**src/rtl/cache_miss_ctrl_if.sv**
```systemverilog
// Memory-side request/response port of the L1 miss and write-through controller.
// The controller is the master. The data memory is the slave.
interface cache_miss_ctrl_if;
  logic [31:0] mem_addr;
  logic [31:0] mem_wdata;
  logic        mem_byte;
  logic        mem_re;
  logic        mem_we;
  logic [31:0] mem_rdata;
  logic        mem_ready;

  modport master (
    output mem_addr, mem_wdata, mem_byte, mem_re, mem_we,
    input  mem_rdata, mem_ready
  );

  modport slave (
    input  mem_addr, mem_wdata, mem_byte, mem_re, mem_we,
    output mem_rdata, mem_ready
  );
endinterface

```
**src/rtl/cache_miss_ctrl.sv**
```systemverilog
// L1 data-cache miss controller with a FIFO write-through store buffer.
// The buffer always drains ahead of a miss read so that memory sees requests in program order.
module cache_miss_ctrl #(
  parameter int unsigned WBUF_DEPTH = 4
) (
  input  logic              clk,
  input  logic              rst,
  input  logic [31:0]       addressM,
  input  logic [31:0]       dataM,
  input  logic              LoadM,
  input  logic              memwriteM,
  input  logic              StoreM,
  input  logic              hit,
  output logic              stall,
  output logic              fill_en,
  output logic [31:0]       fill_data,
  cache_miss_ctrl_if.master mem
);
  localparam int unsigned PTR_W = (WBUF_DEPTH > 1) ? $clog2(WBUF_DEPTH) : 1;
  localparam int unsigned CNT_W = PTR_W + 1;

  typedef struct packed {
    logic        is_byte;
    logic [31:0] addr;
    logic [31:0] data;
  } wbuf_entry_t;

  typedef enum logic [1:0] {IDLE, DRAIN, READ, FILL} state_t;

  state_t            state;
  logic [CNT_W-1:0]  count;
  logic [PTR_W-1:0]  rd_ptr;
  logic [PTR_W-1:0]  wr_ptr;
  logic [31:0]       miss_addr;
  wbuf_entry_t       wbuf [WBUF_DEPTH];
  wbuf_entry_t       head;

  logic miss;
  logic full;
  logic empty;
  logic push;
  logic pop;
  logic re;
  logic we;

  // Full/empty come from the registered count only, so a same-cycle pop never frees a slot early.
  always_comb begin
    miss          = LoadM & ~hit;
    full          = (count == CNT_W'(WBUF_DEPTH));
    empty         = (count == '0);
    stall         = (state != IDLE) | ((state == IDLE) & miss) | (memwriteM & full);
    push          = memwriteM & ~stall & ~full;
    head          = wbuf[rd_ptr];
    re            = (state == READ);
    we            = (state != READ) & ~empty;
    pop           = we & mem.mem_ready;
    mem.mem_re    = re;
    mem.mem_we    = we;
    mem.mem_addr  = '0;
    mem.mem_wdata = '0;
    mem.mem_byte  = 1'b0;
    if (re) begin
      mem.mem_addr = miss_addr;
    end else if (we) begin
      mem.mem_addr  = head.addr;
      mem.mem_wdata = head.data;
      mem.mem_byte  = head.is_byte;
    end
  end

  // Buffer storage needs no reset: entries are only observed when count says they are valid.
  always_ff @(posedge clk) begin
    if (push) begin
      wbuf[wr_ptr] <= '{is_byte: StoreM, addr: addressM, data: dataM};
    end
  end

  always_ff @(posedge clk) begin
    if (rst) begin
      state     <= IDLE;
      count     <= '0;
      rd_ptr    <= '0;
      wr_ptr    <= '0;
      miss_addr <= '0;
      fill_en   <= 1'b0;
      fill_data <= '0;
    end else begin
      if (push) wr_ptr <= wr_ptr + PTR_W'(1);
      if (pop)  rd_ptr <= rd_ptr + PTR_W'(1);
      count   <= count + CNT_W'(push) - CNT_W'(pop);
      fill_en <= 1'b0;
      case (state)
        IDLE: begin
          if (miss) begin
            miss_addr <= addressM;
            state     <= empty ? READ : DRAIN;
          end
        end
        DRAIN: begin
          if (empty) state <= READ;
        end
        READ: begin
          if (mem.mem_ready) begin
            fill_data <= mem.mem_rdata;
            fill_en   <= 1'b1;
            state     <= FILL;
          end
        end
        FILL: begin
          state <= IDLE;
        end
        default: state <= IDLE;
      endcase
    end
  end
endmodule

```
**src/flat_wrapper.sv**
```systemverilog
// flat-port wrapper written by rule: the top's interface ports become plain ports
module cache_miss_ctrl_flat 
#(
  parameter int unsigned WBUF_DEPTH = 4
)
  (clk, rst, addressM, dataM, LoadM, memwriteM, StoreM, hit, stall, fill_en, fill_data, mem_mem_addr, mem_mem_wdata, mem_mem_byte, mem_mem_re, mem_mem_we, mem_mem_rdata, mem_mem_ready);
  cache_miss_ctrl_if mem_i ();
  input  logic clk;
  input  logic rst;
  input  logic [31:0] addressM;
  input  logic [31:0] dataM;
  input  logic LoadM;
  input  logic memwriteM;
  input  logic StoreM;
  input  logic hit;
  output logic stall;
  output logic fill_en;
  output logic [31:0] fill_data;
  output wire logic [$bits(mem_i.mem_addr)-1:0] mem_mem_addr;
  output wire logic [$bits(mem_i.mem_wdata)-1:0] mem_mem_wdata;
  output wire logic [$bits(mem_i.mem_byte)-1:0] mem_mem_byte;
  output wire logic [$bits(mem_i.mem_re)-1:0] mem_mem_re;
  output wire logic [$bits(mem_i.mem_we)-1:0] mem_mem_we;
  input wire logic [$bits(mem_i.mem_rdata)-1:0] mem_mem_rdata;
  input wire logic [$bits(mem_i.mem_ready)-1:0] mem_mem_ready;
  assign mem_mem_addr = mem_i.mem_addr;
  assign mem_mem_wdata = mem_i.mem_wdata;
  assign mem_mem_byte = mem_i.mem_byte;
  assign mem_mem_re = mem_i.mem_re;
  assign mem_mem_we = mem_i.mem_we;
  assign mem_i.mem_rdata = mem_mem_rdata;
  assign mem_i.mem_ready = mem_mem_ready;
  cache_miss_ctrl #(.WBUF_DEPTH(WBUF_DEPTH)) u_core (.clk(clk), .rst(rst), .addressM(addressM), .dataM(dataM), .LoadM(LoadM), .memwriteM(memwriteM), .StoreM(StoreM), .hit(hit), .stall(stall), .fill_en(fill_en), .fill_data(fill_data), .mem(mem_i));
endmodule
```
**config.mk**
```make
export PLATFORM = ihp-sg13g2
export DESIGN_NAME = cache_miss_ctrl_flat
export DESIGN_NICKNAME = d
export VERILOG_FILES = /design/src/rtl/cache_miss_ctrl_if.sv /design/src/rtl/cache_miss_ctrl.sv /design/src/flat_wrapper.sv
export SDC_FILE = /design/constraint.sdc
export NUM_CORES = 1
export LEC_CHECK = 0
export ABC_AREA = 1
export CORE_MARGIN = 20
export CORE_UTILIZATION = 62
export DETAILED_ROUTE_END_ITERATION = 10
export DONT_BUFFER_PORTS = 1
export GPL_TIMING_DRIVEN = 1
export PLACE_DENSITY = 0.82
export SETUP_SLACK_MARGIN = 0.15
export SYNTH_ARGS = -nofsm -noshare
export SYNTH_HDL_FRONTEND = slang
export SYNTH_SLANG_ARGS = --single-unit
```
**constraint.sdc**
```tcl
create_clock -name clk -period 1.55 [get_ports clk]
set_input_delay 0.465 -clock clk [delete_from_list [all_inputs] [get_ports clk]]
set_output_delay 0.465 -clock clk [all_outputs]
set_load 0.01 [all_outputs]
```
==> results of run 1 <==
## synth_stat cells
cell type	instances	area, µm²
sg13g2_inv_4	1	10.9
sg13g2_nand4_1	1	10.9
sg13g2_dfrbpq_1	336	16500
sg13g2_nor2_1	9	65.3
sg13g2_and3_1	1	12.7
sg13g2_nand2_1	267	1940
sg13g2_buf_2	22	200
sg13g2_buf_4	19	276
sg13g2_xnor2_1	2	29.0
sg13g2_nor3_1	5	45.4
sg13g2_o21ai_1	457	4150
sg13g2_buf_8	16	377
sg13g2_nor2_2	2	21.8
sg13g2_nor2b_2	1	12.7
sg13g2_a21oi_1	197	1790
sg13g2_nor2b_1	4	36.3
sg13g2_inv_1	243	1320
sg13g2_buf_1	62	450
sg13g2_inv_2	1	7.26
sg13g2_buf_16	17	771
sg13g2_nand2b_1	67	608
sg13g2_a21oi_2	1	14.5
sg13g2_nand2_2	8	87.1
sg13g2_tiehi	1	7.26
sg13g2_nand3_1	69	626
## worst max-delay path, delay by kind of cell, from the launching register on
kind,cells,cell delay [ns]
simple gates,1,0.15
buf+inv,3,0.30
compound gates,3,0.27
flops,1,0.22
## logic make-up (layout without fill, tap and decap cells)
kind of cell | after synthesis | in the layout | synth area share, %
buf+inv | 381 | 584 | 11.6
simple gates | 434 | 434 | 11.8
flops | 336 | 336 | 56.1
xor+xnor | 2 | 2 | 0.0990
other cells | 1 | 336 | 0.0248
compound gates | 655 | 655 | 20.3
## flip-flops by register name, indices dropped and copies added, names as in the netlist, named ones only
name,count
u_core.count,3
u_core.miss_addr,32
u_core.wbuf,260
u_core.fill_en,1
u_core.fill_data,32
u_core.state,2
u_core.rd_ptr,2
u_core.wr_ptr,2
## power breakdown
group	total [µW]	switching, µW	internal [µW]
logic	10100	5390	4720
registers	17600	1400	16200
clock network	7530	2630	4900
## through the flow
stage | instance area [µm²] | total power (µW) | utilization (%) | cells
after floorplan | 31800 | 21800 | - | 2144
after global placement | 32400 | 23500 | 70.5 | 2257
after detailed placement | 32400 | 23900 | 70.5 | 2257
after CTS | 35800 | 32700 | 77.8 | 2325
after global routing | 39300 | 36500 | 85.7 | 2347
final | 39300 | 35300 | 85.7 | 2347
## path summary, 6_finish.rpt
kind | startpoint | endpoint | slack [ns] | cells past startpoint
worst max-delay path | flip-flop | mem_mem_addr[9] | -0.18 | 7
worst min register to register | u_core.wbuf[1][64] | u_core.wbuf[1][64] | 0.29 | 2
worst max register to register | u_core.state[0] | u_core.wbuf[1][9] | 0.03 | 11
worst min-delay path | rst | u_core.wr_ptr[1] | 0.20 | 1
## layout by cell type, fill, tap and decap left out
cell type,count
sg13g2_buf_8,62
sg13g2_o21ai_1,457
sg13g2_a21oi_1,145
sg13g2_nor2_2,4
sg13g2_xnor2_1,2
sg13g2_tiehi,336
sg13g2_nand2_1,234
sg13g2_and3_1,1
sg13g2_buf_2,37
sg13g2_dfrbpq_2,6
sg13g2_inv_1,238
sg13g2_inv_2,4
sg13g2_buf_16,143
sg13g2_nand3_1,69
sg13g2_buf_4,29
sg13g2_inv_4,1
sg13g2_dfrbpq_1,330
sg13g2_buf_1,68
sg13g2_nor3_1,5
sg13g2_nor2b_2,1
sg13g2_nand2b_1,67
sg13g2_nand2_2,41
sg13g2_nor2b_1,4
sg13g2_nand4_1,1
sg13g2_a21oi_2,53
sg13g2_inv_8,1
sg13g2_inv_16,1
sg13g2_nor2_1,7
## layout make-up
| cell class | instances | area, µm² | share of cell area (%) |
|---|---|---|---|
| multi-input combinational | 1091 | 9850 | 25.0 |
| clock buffer | 57 | 2390 | 6.07 |
| sequential | 336 | 16500 | 41.9 |
| timing repair buffer | 282 | 6810 | 17.3 |
| inverter | 245 | 1390 | 3.53 |
| tie | 336 | 2440 | 6.20 |
## metal layers
metal | up-vias | track usage (%)
Metal4 | 21 | 0.263
Metal3 | 976 | 16.9
Metal5 | - | 0
Metal1 | 6920 | -
Metal2 | 7213 | 29.4
## repair_timing
action / in CTS / in global routing
setup endpoints to repair: 66 / 237
gates resized for setup: 153 / 304
hold endpoints to repair: 0 / 0
pin swaps: 41 / 71
setup buffers: 11 / 22
==> summary.log, run 1 <==
INFO  run_status     run_status=finished, violations left
INFO  run_status     violations=setup timing
INFO  sta            rsz_0062_raised_after_global_routing=yes
INFO  sta            report.final.slew_viol_count=0
INFO  route          detailroute.via_count=15.1k
INFO  layout         insertedDiodeCount=0
INFO  sta            max_freq=579MHz
INFO  setup_path     crit_path_cell_trace=buf_16 -> buf_16 -> buf_4 -> a21oi_1 -> o21ai_1 -> nand3_1 -> o21ai_1
INFO  global_route   grt_overflow=0
INFO  synth          synth.distinct_cells=25
INFO  synth          syn_area=29300µm²
INFO  layout         fillCellCount=1303
INFO  place          gpl.final_weighted_congestion=0.555
INFO  sta            final.hold.worst_slack=0.197ns
INFO  floorplanning  n_taps=0
INFO  synth          average_cell_area_after_synthesis=16.2µm²
INFO  sta            worst-slew-pin-transition=0.394ns
INFO  route          drt.antenna.violating_nets=0
INFO  setup_path     path_class=flip-flop to primary output
INFO  sta            post-route-worst-setup-slack=-0.178ns
INFO  global_route   grt.total_usage=11.3%
INFO  flow_run       max_cap_violations=0
INFO  synth          synth_sequential_area_ratio=56.1%
INFO  floorplanning  floorplan.rows=56
INFO  sta            fin_crit=1.73ns
INFO  route          top_layer=Metal5
INFO  layout         area.growth.synth_to_final=34.2%
INFO  place          pre_cts_slack=-0.0167ns
INFO  floorplanning  floorplan.initialDensity=63.8%
INFO  floorplanning  die_w=257µm
INFO  route          metal2Wirelength=39.4mm
INFO  floorplanning  die_h=257µm
INFO  global_route   grt_pass1_vias=13.3k
INFO  sta            worst_slew_margin_rel=84.3%
INFO  setup_path     cpMaxStageDelayCell=sg13g2_dfrbpq_2
INFO  sta            final.setup_skew=0.00876ns
INFO  route          metal3_wirelength=27.7mm
INFO  route          post-route-drc-count=0
INFO  sta            setup_violations_final=65
INFO  sta            final.period_utilization=112%
INFO  clock_network  cts.hold.buffers_added=0
INFO  power          peakVddDrop=16600µV
INFO  route          drt-initial-drc-count=1489
INFO  synth          syn_inst=1809
INFO  setup_path     endpoint_kind=primary output
INFO  clock_network  clock-root-buffer=sg13g2_buf_8
INFO  min_path       holdCritPathClass=input port to flip-flop
INFO  sta            fanout_violations=0
INFO  clock_network  max-clock-path-buffers=3
INFO  route          first_pass_iters=5
INFO  clock_network  worst_setup_hold_path_clk_slew=0.03ns
INFO  sta            hold_viol=0
INFO  global_route   antenna_violations_before_repair=0
INFO  sta            timing.setup.tns=-6.73ns
INFO  synth          synth-seq-cells=336
INFO  clock_network  clkLatencyLatePin=0.33ns
INFO  place          place_hpwl=43.0mm
INFO  route          routed_via_density=6.45
INFO  floorplanning  die_area=66300µm²
INFO  synth          ys.warnings.count=1
INFO  setup_path     cp_max_fo=8
INFO  route          finalWirelength=73.9mm
INFO  floorplanning  i_o_pin_total=204
INFO  setup_path     worst_ep_arrival_time=1.26ns
INFO  layout         final_net_count=2446
INFO  route          routed_wire_length_per_instance=31.5µm
INFO  clock_network  cts_h_tree_depth=3
INFO  route          dr_wl_metal4=6.61mm
INFO  global_route   grt_start_max_net_pins=9
INFO  setup_path     worst_path_largest_cell_delay=0.22ns
INFO  layout         post_route_cells_drive_above_1_share=16.3%
INFO  clock_network  clock-sinks=336
INFO  setup_path     worst_ep_required_time=1.08ns
INFO  power          cellLeakagePower=0.830µW
INFO  floorplanning  floorplan.core_area=45900µm²
INFO  global_route   first_pass_grt_wire_length=89.8mm
INFO  clock_network  tritoncts=built
INFO  clock_network  cts-buffers-inserted=51
INFO  setup_path     critPathLaunchType=flip-flop
INFO  power          cellPowerDensity=897nW/µm²
INFO  place          buffer_ports.inserted=0
Power figures use the tool's default switching activity.
==> inputs of run 2 (changes only) <==
CORE_UTILIZATION = 63   (was 62)
CTS_BUF_LIST = sg13g2_buf_8   (was not set)
PLACE_DENSITY = 0.83   (was 0.82)
==> run 2 against run 1 <==
Effect of this change:
- the run still ends with setup timing unresolved
- via count fell by 9.8%
- non-clock buffer count rose by 19
- global-route usage rose by 0.11 points
- critical path depth rose by 16
- clock skew rose by 0.00053 ns
- critical endpoint is now u_core.count[2]
- largest cell class unchanged
- largest power group unchanged
==> summary.log, run 2 (same netlist as run 1, synthesis figures left out) <==
INFO  global_route   grt_overflow=0 [unchanged]
INFO  clock_network  tritoncts=built
INFO  clock_network  max-clock-path-buffers=3 [unchanged]
INFO  place          place_hpwl=43.3mm [+0.69%]
INFO  floorplanning  n_taps=0 [unchanged]
INFO  place          placed_inst_area=32200µm² [-0.54%]
INFO  layout         finalInstanceArea=35800µm² [-8.9%]
INFO  run_status     run_status=finished, violations left
INFO  floorplanning  floorplan.rows=56 [unchanged]
INFO  clock_network  cts.hold.buffers_added=0 [unchanged]
INFO  global_route   antenna_violations_before_repair=0 [unchanged]
INFO  setup_path     endpoint_kind=flip-flop
INFO  sta            setup_violations_final=67 [+3.1%]
INFO  global_route   grt.total_usage=11.4% [+0.11 points]
INFO  route          finalWirelength=59.0mm [-20%]
INFO  layout         final_net_count=2465 [+0.78%]
INFO  place          gpl.final_weighted_congestion=0.551 [-0.81%]
INFO  clock_network  clock-root-buffer=sg13g2_buf_8
INFO  sta            max_freq=537MHz [-7.2%]
INFO  setup_path     critPathLaunchType=flip-flop
INFO  route          routed_via_density=5.77 [-11%]
INFO  place          buffer_ports.inserted=0 [unchanged]
INFO  sta            final.period_utilization=120% [+8.7 points]
INFO  layout         most-common-layout-cells=457 x sg13g2_o21ai_1, 336 x sg13g2_tiehi, 330 x sg13g2_dfrbpq_1
INFO  setup_path     worst_ep_required_time=1.71ns [+0.63 ns]
INFO  route          detailroute.via_count=13.6k [-9.8%]
INFO  clock_network  clkLatencyLatePin=0.29ns [-0.04 ns]
INFO  floorplanning  die_w=256µm [-0.67%]
INFO  sta            post-route-worst-setup-slack=-0.313ns [-0.134 ns]
INFO  floorplanning  die_h=256µm [-0.67%]
INFO  setup_path     cp_max_fo=2 [-6]
INFO  setup_path     worst_ep_arrival_time=2.03ns [+0.77 ns]
INFO  clock_network  cts-buffers-inserted=51 [unchanged]
INFO  sta            rsz_0062_raised_after_global_routing=yes
INFO  place          dpl.cell_count=2264 [+0.31%]
INFO  floorplanning  floorplan.core_area=45600µm² [-0.66%]
INFO  clock_network  worst_setup_hold_path_clk_slew=0.03ns [about the same]
INFO  layout         final-instance-count-excl-fill=2366 [+0.81%]
INFO  floorplanning  die_area=65400µm² [-1.3%]
INFO  sta            final.setup_skew=0.00929ns [+0.000527 ns]
INFO  global_route   grt_start_max_net_pins=9 [unchanged]
INFO  sta            worst_slew_margin_rel=87.5% [+3.2 points]
INFO  power          peakVddDrop=41800µV [+150%]
INFO  run_status     violations=setup timing
INFO  sta            worst-slew-pin-transition=0.314ns [-0.0802 ns]
INFO  layout         insertedDiodeCount=0 [unchanged]
INFO  sta            report.final.slew_viol_count=0 [unchanged]
INFO  sta            fin_crit=1.86ns [+0.134 ns]
INFO  sta            fanout_violations=0 [unchanged]
INFO  global_route   first_pass_grt_wire_length=89.4mm [-0.42%]
INFO  layout         storage_cell_area=16500µm² [unchanged]
INFO  layout         post_route_cells_drive_above_1_share=14.2% [-2.2 points]
INFO  route          routed_wire_length_per_instance=24.9µm [-21%]
INFO  min_path       holdCritPathClass=input port to flip-flop
INFO  power          cellPowerDensity=879nW/µm² [-2.0%]
INFO  power          cellLeakagePower=0.888µW [+7.0%]
INFO  route          post-route-drc-count=0 [unchanged]
INFO  layout         final_common_cell=sg13g2_o21ai_1
INFO  layout         regMostFlops=u_core.wbuf
INFO  floorplanning  floorplan.initialDensity=64.3% [+0.43 points]
INFO  floorplanning  i_o_pin_total=204 [unchanged]
INFO  route          drt.antenna.violating_nets=0 [unchanged]
INFO  layout         largest_registers=u_core.wbuf x260, u_core.fill_data x32, u_core.miss_addr x32
INFO  setup_path     path_class=flip-flop to flip-flop
INFO  layout         fillCellCount=1777 [+36%]
INFO  layout         footprint_of_the_multi_input_gates=9730µm² [-1.3%]
INFO  global_route   grt_pass1_vias=13.4k [+0.48%]
INFO  clock_network  clock-sinks=336 [unchanged]
INFO  sta            hold_viol=0 [unchanged]
INFO  layout         area.growth.synth_to_final=22.2%
INFO  route          first_pass_iters=5 [unchanged]
INFO  clock_network  cts_h_tree_depth=3 [unchanged]
INFO  route          drt-initial-drc-count=853 [-43%]
INFO  layout         largest_register_ffs=260 [unchanged]
INFO  flow_run       max_cap_violations=0 [unchanged]
==> run 2: final timing paths <==
check,from,end,slack (ns),cells past startpoint
hold / removal,rst,u_core.fill_en,0.23,1
hold reg to reg,u_core.wbuf[0][17],u_core.wbuf[0][17],0.29,2
setup / recovery,u_core.count[1],u_core.count[2],-0.31,23
setup reg to reg,u_core.count[1],u_core.count[2],-0.31,23
==> run 2: final cells by class <==
type	count	area share (%)
inverter	245	3.86
clock buffer	57	3.75
timing repair buffer	301	12.5
sequential	336	46.0
tie	336	6.80
multi-input combinational	1091	27.1
==> run 2: stage by stage <==
step	power, µW	util [%]	setup TNS [ns]	hold slack [ns]	setup slack (ns)
final	31500	78.6	-6.99	0.232	-0.313
after global routing	32900	78.6	-14.89	0.199	-0.371
after CTS	30200	76.3	-3.37	0.210	-0.118
after detailed placement	24000	70.6	-2.78	0.279	-0.193
after global placement	23500	70.5	0	0.274	0.0162
after floorplan	21800	-	0	0.264	0.193
==> run 2: routing by layer <==
layer   global-route usage, %  vias to the layer above  wire, µm
Metal1                      -                     6952         -
Metal2                   29.4                     6241     31600
Metal3                   17.1                      447     24500
Metal4                  0.581                        0      2850
Metal5                      0                        -         0
==> run 2: power breakdown <==
group	internal [µW]	switching [µW]	total, µW
sequential	16200	1180	17400
clock	2710	2120	4830
combinational	4490	4800	9290
total	23400	8110	31500
==> run 2: timing repair <==
item,in CTS,in global routing
pin swaps,37,18
gates resized for setup,185,108
endpoints found under the hold margin,0,0
setup buffers,29,16
endpoints found under the setup margin,84,313
==> run 2: worst max-delay path: stages (launching register included) <==
cell             delay, ns
sg13g2_dfrbpq_2       0.19
sg13g2_inv_2          0.03
sg13g2_buf_1          0.07
sg13g2_buf_1          0.06
sg13g2_buf_2          0.07
sg13g2_buf_2          0.08
sg13g2_buf_2          0.07
sg13g2_buf_2          0.07
sg13g2_buf_2          0.07
sg13g2_buf_2          0.07
sg13g2_buf_2          0.07
sg13g2_buf_2          0.07
sg13g2_buf_2          0.07
sg13g2_buf_2          0.07
sg13g2_buf_1          0.07
sg13g2_buf_1          0.07
sg13g2_buf_1          0.07
sg13g2_buf_1          0.07
sg13g2_buf_2          0.08
sg13g2_buf_8          0.07
sg13g2_nand2_2        0.04
sg13g2_nand2_2        0.06
sg13g2_nand2_2        0.03
sg13g2_nor2b_1        0.10
==> inputs of run 3 (changes only) <==
CORE_UTILIZATION = 57   (was 63)
PLACE_DENSITY = 0.79   (was 0.83)
clock period = 1.52 ns   (was 1.55 ns; I/O delays follow)
==> run 3 against run 2 <==
Effect of this change:
- the run still ends with setup timing unresolved
- non-clock buffer count up 22
- global-route usage decreased by 1.4 points
- die area is 8.8% higher
==> summary.log, run 3 (same netlist as run 1, synthesis figures left out) <==
INFO  sta            fin_crit=1.71ns
INFO  route          routed_wire_length_per_instance=26.7µm [+7.0%]
INFO  place          gpl.final_weighted_congestion=0.578 [+4.9%]
INFO  run_status     violations=setup timing
INFO  setup_path     worst_ep_arrival_time=1.26ns [-0.77 ns]
INFO  layout         area.growth.synth_to_final=32.8%
INFO  global_route   antenna_violations_before_repair=0 [unchanged]
INFO  power          cellPowerDensity=839nW/µm² [-4.5%]
INFO  sta            setup_violations_final=162 [+140%]
INFO  clock_network  clkLatencyLatePin=0.29ns [about the same]
INFO  setup_path     worst_ep_required_time=1.06ns [-0.65 ns]
INFO  power          power_report.internal_total=24200µW [+3.2%]
INFO  setup_path     regToRegSetupSlack=-0.10ns [+0.21 ns]
INFO  min_path       holdCritPathClass=input port to flip-flop
INFO  setup_path     cpMaxStageDelayCell=sg13g2_dfrbpq_2
INFO  setup_path     worstSetupPathDepth=7 [-70%]
INFO  route          drt-initial-drc-count=921 [+8.0%]
INFO  route          first_pass_iters=5 [unchanged]
INFO  sta            rsz_0062_raised_after_global_routing=yes
INFO  clock_network  worst_setup_hold_path_clk_slew=0.04ns [about the same]
INFO  floorplanning  n_taps=0 [unchanged]
INFO  sta            post-route-worst-setup-slack=-0.192ns [+0.121 ns]
INFO  setup_path     cp_max_fo=8 [+6]
INFO  route          post-route-drc-count=0 [unchanged]
INFO  setup_path     cp-endpoint=mem_mem_addr[13]
INFO  route          drt.antenna.violating_nets=0 [unchanged]
INFO  layout         insertedDiodeCount=0 [unchanged]
INFO  sta            fanout_violations=0 [unchanged]
INFO  route          detailroute.via_count=13.9k [+2.1%]
INFO  layout         most-common-layout-cells=457 x sg13g2_o21ai_1, 336 x sg13g2_tiehi, 332 x sg13g2_dfrbpq_1
INFO  floorplanning  die_area=71200µm² [+8.8%]
INFO  layout         post-route-util=77.1% [-1.5 points]
INFO  global_route   first_pass_grt_wire_length=86.7mm [-3.1%]
INFO  global_route   grt.total_usage=10.0% [-1.4 points]
INFO  floorplanning  die_h=267µm [+4.3%]
INFO  global_route   grt_overflow=0 [unchanged]
INFO  place          place_hpwl=43.1mm [-0.53%]
INFO  clock_network  cts-buffers-inserted=51 [unchanged]
INFO  clock_network  clock-root-buffer=sg13g2_buf_8
INFO  sta            report.final.slew_viol_count=0 [unchanged]
INFO  power          pwr-share-clk=15.2% [about the same]
INFO  route          finalWirelength=63.7mm [+8.0%]
INFO  setup_path     rr_worst_depth=19 [-17%]
INFO  clock_network  clock-sinks=336 [unchanged]
INFO  setup_path     r2r_end=u_core.count[2]
INFO  setup_path     worst_path_largest_cell_delay=0.20ns [about the same]
INFO  layout         final_common_cell=sg13g2_o21ai_1
INFO  setup_path     worst_path_dominant_cell_family=compound AO/OA/AOI/OAI gates
INFO  min_path       timing.hold.worst.start=rst
INFO  place          buffer_ports.inserted=0 [unchanged]
INFO  setup_path     crit_path_cell_trace=buf_8 -> buf_8 -> buf_1 -> a21oi_1 -> o21ai_1 -> nand3_1 -> o21ai_1
INFO  sta            final.period_utilization=113%
INFO  floorplanning  die_w=267µm [+4.3%]
INFO  floorplanning  i_o_pin_total=204 [unchanged]
INFO  floorplanning  floorplan.initialDensity=58.0% [-6.2 points]
INFO  sta            final.setup_skew=0.00853ns [-0.000759 ns]
INFO  place          placed_inst_area=32400µm² [+0.72%]
INFO  sta            max_freq=584MHz
INFO  power          switchingPower=8520µW [+5.2%]
INFO  sta            worst_slew_margin_rel=89.1% [+1.6 points]
INFO  global_route   grt_pass1_vias=13.1k [-1.9%]
INFO  layout         finalInstanceArea=38900µm² [+8.7%]
INFO  place          pre_cts_slack=-0.189ns [+0.00390 ns]
INFO  clock_network  cts_h_tree_depth=3 [unchanged]
INFO  power          combPwrFrac=30.3% [+0.8 points]
INFO  power          peakVddDrop=15700µV [-62%]
INFO  setup_path     critPathLaunchType=flip-flop
INFO  layout         fillCellCount=1801 [+1.4%]
INFO  clock_network  tritoncts=built
INFO  setup_path     path_class=flip-flop to primary output
INFO  setup_path     crit_buf_inv=3 [-16]
INFO  layout         regMostFlops=u_core.wbuf
INFO  route          routed_via_density=5.83 [+1.2%]
INFO  power          p_seq_share=54.5% [-0.7 points]
INFO  run_status     run_status=finished, violations left
INFO  setup_path     timing.rr.start=u_core.count[2]
INFO  layout         largest_register_ffs=260 [unchanged]
INFO  layout         final_net_count=2487 [+0.89%]
INFO  sta            hold_viol=0 [unchanged]
INFO  setup_path     endpoint_kind=primary output
INFO  clock_network  max-clock-path-buffers=3 [unchanged]
INFO  floorplanning  floorplan.core_area=50500µm² [+11%]
INFO  global_route   grt_start_max_net_pins=9 [unchanged]
INFO  layout         post_route_cells_drive_above_1_share=17.5% [+3.3 points]
INFO  power          netSwitchingFraction=26.1% [+0.36 points]
INFO  sta            worst-slew-pin-transition=0.274ns [-0.0398 ns]
INFO  power          cellLeakagePower=1.10µW [+24%]
INFO  layout         largest_registers=u_core.wbuf x260, u_core.fill_data x32, u_core.miss_addr x32
INFO  floorplanning  floorplan.rows=59 [+5.4%]
INFO  flow_run       max_cap_violations=0 [unchanged]
run 3: changes by cell type in the layout (fill, tap and decap cells not counted), sizes merged:
| cell | delta |
|---|---|
| buf | +22 |
run 3: final cells by class:
type	count	area [µm²]	area share, %
inverter	245	1360	3.49
sequential	336	16500	42.3
multi-input combinational	1091	9900	25.4
tie	336	2440	6.26
timing repair buffer	323	7430	19.1
clock buffer	57	1340	3.45
run 3: power by group through the flow:
stage,clock (µW),combinational (µW),sequential (µW)
after floorplan,0,4850,17400
after global placement,0,6590,17700
after detailed placement,0,6860,17800
after CTS,4970,7770,17700
after global routing,5290,10800,18000
final,4970,9890,17800
run 3: worst min path at each step:
stage                          to  slack (ns)  cells after the start
5_1_grt          u_core.wr_ptr[1]        0.22                      1
2_1_floorplan  u_core.wbuf[1][30]        0.26                      2
3_3_place_gp   u_core.wbuf[0][27]        0.27                      2
4_1_cts            u_core.fill_en        0.22                      1
6_report         u_core.wr_ptr[1]        0.22                      1
3_5_place_dp   u_core.wbuf[0][27]        0.28                      2
run 3: per-layer routing:
layer	routed length [µm]	vias up	track usage [%]
Metal3	26000	494	15.9
Metal1	-	7010	-
Metal2	34800	6420	25.0
Metal4	2920	4	0.0963
Metal5	40	-	0
run 3: repair_timing:
action,in CTS,in global routing
hold buffers,0,0
setup buffers,12,53
endpoints found under the hold margin,0,0
gates resized for setup,105,403
pin swaps,26,59
gates cloned,0,0
endpoints found under the setup margin,298,337
run 3: through the flow:
step                      hold slack [ns]  setup TNS (ns)  instances  total power (µW)
final                               0.220           -8.00       2388             32700
after detailed placement            0.279          -16.80       2266             24600
after floorplan                     0.264               0       2144             22200
after global routing                0.215          -38.07       2388             34100
after global placement              0.274           -9.48       2265             24300
after CTS                           0.216           -8.71       2335             30400
